## src/rtl/timer_counter_pkg.sv

```systemverilog
// Timer/counter shared definitions.
// FSM states, register offsets, CTRL fields, byte-merge helper.
package timer_counter_pkg;

  typedef enum logic [1:0] {
    ST_IDLE = 2'd0,
    ST_LOAD = 2'd1,
    ST_CNT  = 2'd2,
    ST_INT  = 2'd3
  } tc_state_e;

  localparam logic [1:0] OFF_CTRL   = 2'd0;
  localparam logic [1:0] OFF_PRESET = 2'd1;
  localparam logic [1:0] OFF_COUNT  = 2'd2;

  localparam logic [1:0] MODE_ONESHOT = 2'd0;
  localparam logic [1:0] MODE_RELOAD  = 2'd1;

  localparam int CTRL_EN   = 0;
  localparam int CTRL_MODE = 1;
  localparam int CTRL_IM   = 3;
  localparam int CTRL_W    = 4;

  function automatic logic [31:0] byte_merge(
    input logic [31:0] old_v,
    input logic [31:0] new_v,
    input logic [3:0]  be
  );
    logic [31:0] r;
    r = old_v;
    for (int b = 0; b < 4; b++) begin
      if (be[b]) r[b*8 +: 8] = new_v[b*8 +: 8];
    end
    return r;
  endfunction

endpackage

```

## src/rtl/timer_counter.sv

```systemverilog
// Bridge-mapped down-counter timer with one-shot/auto-reload and irq.
// Ports: clk, reset, addr/we/byteen/wd (write), rd (comb read), irq.
module timer_counter
  import timer_counter_pkg::*;
(
  input  logic        clk,
  input  logic        reset,
  input  logic [31:2] addr,
  input  logic        we,
  input  logic [3:0]  byteen,
  input  logic [31:0] wd,
  output logic [31:0] rd,
  output logic        irq
);

  tc_state_e   state_q, state_d;
  logic [CTRL_W-1:0] ctrl_q, ctrl_d;
  logic [31:0] preset_q, preset_d;
  logic [31:0] count_q, count_d;
  logic        flag_q, flag_d;

  logic [1:0]  off;
  logic        wr_ctrl;
  logic        wr_preset;
  logic        wr_any;
  logic        en;
  logic        reload;
  logic [1:0]  mode;
  logic [27:0] ctrl_mrg_unused;
  logic [CTRL_W-1:0] ctrl_mrg;
  logic [31:0] preset_mrg;
  logic [27:0] addr_unused;

  assign off         = addr[3:2];
  assign addr_unused = addr[31:4];

  assign wr_ctrl   = we && (off == OFF_CTRL) && (|byteen);
  assign wr_preset = we && (off == OFF_PRESET) && (|byteen);
  assign wr_any    = wr_ctrl || wr_preset;

  assign en     = ctrl_q[CTRL_EN];
  assign mode   = ctrl_q[CTRL_MODE +: 2];
  assign reload = (mode == MODE_RELOAD);

  assign {ctrl_mrg_unused, ctrl_mrg} =
    byte_merge({28'd0, ctrl_q}, wd, byteen);
  assign preset_mrg =
    byte_merge(preset_q, wd, byteen);

  always_comb begin
    state_d  = state_q;
    ctrl_d   = ctrl_q;
    preset_d = preset_q;
    count_d  = count_q;
    flag_d   = flag_q;

    unique case (state_q)
      ST_IDLE: begin
        if (en) state_d = ST_LOAD;
      end
      ST_LOAD: begin
        count_d = preset_q;
        state_d = ST_CNT;
      end
      ST_CNT: begin
        if (!en) begin
          state_d = ST_IDLE;
        end else if (count_q > 32'd1) begin
          count_d = count_q - 32'd1;
        end else begin
          // Zero and one both expire here, so COUNT never wraps.
          count_d = '0;
          state_d = ST_INT;
          flag_d  = 1'b1;
        end
      end
      ST_INT: begin
        if (reload) begin
          state_d = ST_LOAD;
          flag_d  = 1'b0;
        end else begin
          ctrl_d[CTRL_EN] = 1'b0;
          state_d         = ST_IDLE;
        end
      end
      default: state_d = ST_IDLE;
    endcase

    // A bus write wins over whatever the FSM wanted this edge.
    if (wr_any) begin
      state_d  = ST_IDLE;
      flag_d   = 1'b0;
      count_d  = count_q;
      ctrl_d   = wr_ctrl ? ctrl_mrg : ctrl_q;
      preset_d = wr_preset ? preset_mrg : preset_q;
    end
  end

  always_ff @(posedge clk) begin
    if (reset) begin
      state_q  <= ST_IDLE;
      ctrl_q   <= '0;
      preset_q <= '0;
      count_q  <= '0;
      flag_q   <= 1'b0;
    end else begin
      state_q  <= state_d;
      ctrl_q   <= ctrl_d;
      preset_q <= preset_d;
      count_q  <= count_d;
      flag_q   <= flag_d;
    end
  end

  always_comb begin
    rd = '0;
    case (off)
      OFF_CTRL:   rd = {28'd0, ctrl_q};
      OFF_PRESET: rd = preset_q;
      OFF_COUNT:  rd = count_q;
      default:    rd = '0;
    endcase
  end

  assign irq = ctrl_q[CTRL_IM] & flag_q;

endmodule
```

## config.mk

```make
export PLATFORM = asap7
export DESIGN_NAME = timer_counter
export DESIGN_NICKNAME = d
export VERILOG_FILES = /design/src/rtl/timer_counter_pkg.sv /design/src/rtl/timer_counter.sv
export SDC_FILE = /design/constraint.sdc
export NUM_CORES = 1
export LEC_CHECK = 0
export ABC_AREA = 1
export BUFFER_PORTS_ARGS = -buffer_cell BUFx2_ASAP7_75t_R
export CORE_ASPECT_RATIO = 0.7
export CORE_MARGIN = 1
export CORE_UTILIZATION = 35
export CORNER = TC
export DETAILED_ROUTE_END_ITERATION = 16
export PLACE_DENSITY = 0.67
export SYNTH_ARGS = -nofsm -noshare
export SYNTH_HDL_FRONTEND = slang
export SYNTH_SLANG_ARGS = --single-unit
```

## constraint.sdc

```tcl
# times in ps, capacitances in fF
create_clock -name clk -period 820 [get_ports clk]
set_input_delay 41 -clock clk [delete_from_list [all_inputs] [get_ports clk]]
set_output_delay 41 -clock clk [all_outputs]
set_load 0.5 [all_outputs]
```

Word level (Yosys, flattened, before mapping)
Index checks and enable logic that the tools add are counted.
{"block": "totals", "ff_bits": 71, "output_inout_bits": 33, "wordCells": 66}
{"block": "classes", "n_addsub": 1, "order_cmp": 1, "n_eq_ne": 14, "n_mux": 18, "bitwise_logic": 2, "n_reduce_logical": 21}
{"op": "case mux 32 bit (3 select lines)", "count": 1}
{"op": "two-way mux 32 bit", "count": 2}
{"op": "case mux 32 bit (2 select lines)", "count": 1}
{"op": "> comparator 32 x 1 -> 1 bit, second input constant", "count": 1}
{"op": "subtractor 32 x 1 -> 32 bit, second input constant", "count": 1}
{"op": "AND reduction 3 bit", "count": 6}
{"op": "!= test 2 bit, second input constant", "count": 7}
{"op": "two-way mux 1 bit", "count": 9}
{"op": "case mux 2 bit (4 select lines)", "count": 1}
{"op": "AND reduction 4 bit", "count": 2}
{"op": "== test 2 x 1 -> 1 bit, second input constant", "count": 3}
{"op": "== test 2 bit, second input constant", "count": 3}
{"op": "two-way mux 2 bit", "count": 3}
{"op": "nonzero test 2 bit", "count": 3}
{"op": "logical AND 1 bit", "count": 4}
{"op": "logical NOT 2 bit", "count": 2}
{"op": "OR reduction 4 bit", "count": 1}
{"op": "!= test 3 bit, second input constant", "count": 1}
{"op": "case mux 1 bit (2 select lines)", "count": 1}
{"op": "AND reduction 2 bit", "count": 1}
{"op": "OR reduction 2 bit", "count": 1}
{"op": "AND 1 bit", "count": 1}
{"op": "logical OR 1 bit", "count": 1}
{"op": "NOT 1 bit", "count": 1}

Logic depth before layout (Yosys ltp)
{"block": "depth", "word_depth": 6, "ltp_mapped": 9}

Worst setup path before layout
No wires, ideal clock.
{"block": "synth_path", "path_kind": "reg2reg", "startpoint": "register count_q[8]", "endpoint": "register count_q[5]", "arrival_ps": 252.7, "t_required_ps": 799.4, "slack_ps": 546.7, "stages_incl_launch_ff": 9, "path_buffers": 1, "period_less_slack_ps": 273.3, "cell_sequence": "DFFHQNx1 NAND2x2 NOR2x2 NAND2x2 NOR3x1 AOI21x1 BUFx6f OAI21x1 AOI21x1"}
{"block": "synth_between", "elab_chain_len": 4}
{"item": "start, declared", "line_no": "timer_counter.sv:19", "rtl": "logic [31:0] count_q, count_d;"}
{"item": "start signal, assigned", "line_no": "timer_counter.sv:110", "rtl": "count_q <= count_d;"}
{"item": "> comparator 32 x 1 -> 1 bit", "line_no": "timer_counter.sv:68", "rtl": "end else if (count_q > 32'd1) begin"}
{"item": "two-way mux 32 bit", "line_no": "timer_counter.sv:68"}
{"item": "two-way mux 32 bit", "line_no": "timer_counter.sv:66", "rtl": "if (!en) begin"}
{"item": "case mux 32 bit (2 select lines)", "line_no": "timer_counter.sv:57", "rtl": "unique case (state_q)"}
Every way passes these cells. The select of a mux whose other input is x is not followed.
A chain may end at the register's enable or synchronous reset.

Worst setup path in the final report
{"block": "layout_path", "startpoint": "register state_q[0]", "endpoint": "register count_q[31]"}
{"block": "layout_between", "elab_chain_len": 3, "elab_cells_between_ends": 6, "cone_classes": "3 x eq/ne; 1 x mux; 2 x reduce/logical"}
{"item": "start, declared", "line_no": "timer_counter.sv:16", "rtl": "tc_state_e state_q, state_d;"}
{"item": "start signal, assigned", "line_no": "timer_counter.sv:107", "rtl": "state_q <= state_d;"}
{"item": "== test 2 bit or == test 2 x 1 -> 1 bit (tied branches)", "line_no": "timer_counter.sv:57"}
{"item": "!= test 2 bit (no source line) or nonzero test 2 bit (tied branches)"}
{"item": "AND reduction 3 bit (no source line)"}
Parallel ways exist; a longest one is shown, timed or not.

==> results.txt <==
Status = completed
Yosys reg bits = 71
Crit Path Class = reg -> reg
DRT antenna net count = 0
Final Skew = 4.51 ps
Residual DRC = 0
N_diodes = 0
DIE AREA = 261 sq um
Relative slew slack = 18.8%
Largest net degree at the start of global routing = 38
Initial drt markers = 97
Vias in the first global route = 4927
Max_cap viols = 0
M4 wire length = 101 microns
Power Dens Cells = 3020 mW/mm^2
Final core occ = 40.8%
CTS tree = done
Top-area cell type share of the netlist area = 29.6%
Peak fanout along the critical path = 34
Initial Util = 35.8%
Hold Violations, Final = 0
Arrival time worst endpoint = 478 ps
Most frequent cell on the critical path = NOR2x2
Non-Filler Instances = 770
Fmax = 2330 MHz
Clk buf depth = 2
Peak VDD IR = 0.00118 V
Routability Congestion = 0.562
Fraction of layout cells with a size suffix above 1 = 37.6%
GRT Residual Overflow = 0
HP Class = in -> reg
CTS Sinks = 71
Netlist cell types = 25
# setup viols final = 0
DR vias = 5167
Final Max Slew Viols = 0
Resized cells post-CTS = 0
DR WL M3 = 589 microns
Root Buffer = BUFx4
Port Buffers = 73
Cell area after synthesis = 70.0 sq um
Die H = 13.8 microns
# IOs = 102
Placed cells = 730
Total GRT Usage = 6.72%
Htree depth = 3
WHS = 6.98 ps
CP endpoint kind = flop
DR pass1 iterations = 3
WP data required = 868 ps
Synthesized instance count = 596
Vias/cell = 6.71
RSZ-0062 raised after global routing = false
Ranking of synthesized cells by area = DFFHQNx1 30%, OA21x2 12%, NAND2x1 11%
Final Critical Period = 430 ps
Worst-skew pair later-pin latency = 64 ps
Final HPWL DP = 1050 microns
Routed WL = 1430 microns
Setup crit start kind = flop
CTS Buf Count = 9
Average cell area after synthesis = 0.117 sq um
Reg clk slew, reported paths = 25 ps
Period utilization = 52.4%
Worst-margin pin slew = 260 ps
Crit path cell chain = INVx1, NOR2x2, NAND2x1, OA21x2, NOR2x2, INVx2, OR3x1, AOI21x1
Crit-path max cell delay = 82 ps
NumNets Final = 748
CP max stage cell = INVx2
M2 wire length = 697 microns
Cell leakage power = 80.8 nW
TNS Setup = 0 ps
Row count = 43
P&R area growth vs syn = 14.1%
First-pass GRT wire length = 2290 microns
Area leader, netlist = DFFHQNx1
Syn. warnings = 1
Core ar. = 196 sq um
WL per Instance = 1.86 microns
Seq/Total Area, Yosys = 29.6%
Die X = 18.9 microns
Synth Net Count = 665
-- layout make-up --
class,count,area [sq um]
clock buffer,14,2.23
clock inverter,2,0.146
fill,1062,116
inverter,85,3.75
multi-input combinational,414,43.4
sequential,71,20.7
tap,86,2.51
timing repair buffer,98,7.16
-- final timing paths --
| kind | slack [ps] | end | from | cells after the start |
|---|---|---|---|---|
| setup / recovery | 390 | count_q[31] | state_q[0] | 8 |
| hold / removal | 7 | preset_q[23] | wd[23] | 2 |
| setup reg to reg | 390 | count_q[31] | state_q[0] | 8 |
| hold reg to reg | 61 | flag_q | flag_q | 1 |
-- registers in the layout, indices dropped and copies added (netlist names) --
signal and count:
count_q 32, ctrl_q 4, flag_q 1, preset_q 32
state_q 2
-- worst max-delay path: cells and delay by family, from the launching register on --
| family | cells | cell delay, ps |
|---|---|---|
| simple gates | 4 | 195 |
| compound gates | 2 | 39 |
| buf+inv | 2 | 108 |
| flops | 1 | 64 |
-- where the power goes --
part / switching [mW] / leakage (nW) / internal [mW]
Combinational: 0.0210 / 61.9 / 0.0196
Sequential: 0.00202 / 15.6 / 0.105
Clock: 0.0389 / 3.24 / 0.0544
-- cells in the mapped netlist, drive strengths merged --
library cell,instances
NAND2,95
INV,85
OA21,81
DFFHQN,71
NOR2,57
AOI21,39
AO21,32
AO22,28
BUF,26
XOR2,19
AND3,15
OA211,12
OAI21,12
AND2,11
AO221,4
NOR3,3
OR3,3
AND4,1
NAND3,1
OR2,1
-- routing by layer --
| metal | GRT usage [%] | share of wire (%) | up-vias |
|---|---|---|---|
| M1 | - | - | 2126 |
| M2 | 17.4 | 49 | 2780 |
| M3 | 11.5 | 41 | 207 |
| M4 | 2.45 | 7.1 | 54 |
| M5 | 1.61 | 2.9 | 0 |
| M6 | 0 | 0 | 0 |
| M7 | 0 | 0 | - |
-- repair_timing --
item | 4_1_cts | 5_1_grt
setup buffers | 0 | 0
hold buffers | 24 | 0
endpoints found under the setup margin | 0 | 0
endpoints found under the hold margin | 24 | 0
-- layout by cell type, fill, tap and decap left out, types with 15 or more instances in the layout --
master,Yosys,layout
AND3x1,15,15
XOR2x2,19,19
AOI21x1,39,39
NOR2x1,50,50
BUFx2,19,97
NAND2x1,85,85
INVx1,83,83
OA21x2,81,81
DFFHQNx1,71,71
AO22x1,28,28
AO21x1,32,32
-- per-stage QoR --
| step | setup slack (ps) | power [mW] | area, sq um |
|---|---|---|---|
| after floorplan | 547 | 0.143 | 70.0 |
| after global placement | 396 | 0.150 | 75.7 |
| after detailed placement | 394 | 0.150 | 75.7 |
| after CTS | 388 | 0.242 | 79.9 |
| after global routing | 370 | 0.248 | 79.9 |
| final | 390 | 0.241 | 79.9 |
-- cells by family (layout without fill, tap and decap cells) --
family	count (synthesis)	count (layout)	synth area share (%)
buffers and inverters	111	199	8.46
XOR/XNOR	19	19	4.35
AND/OR/NAND/NOR	187	187	25.2
AO/OA/AOI/OAI	208	208	32.4
flip-flops	71	71	29.6
No activity file was read; power rests on OpenSTA's default activity.
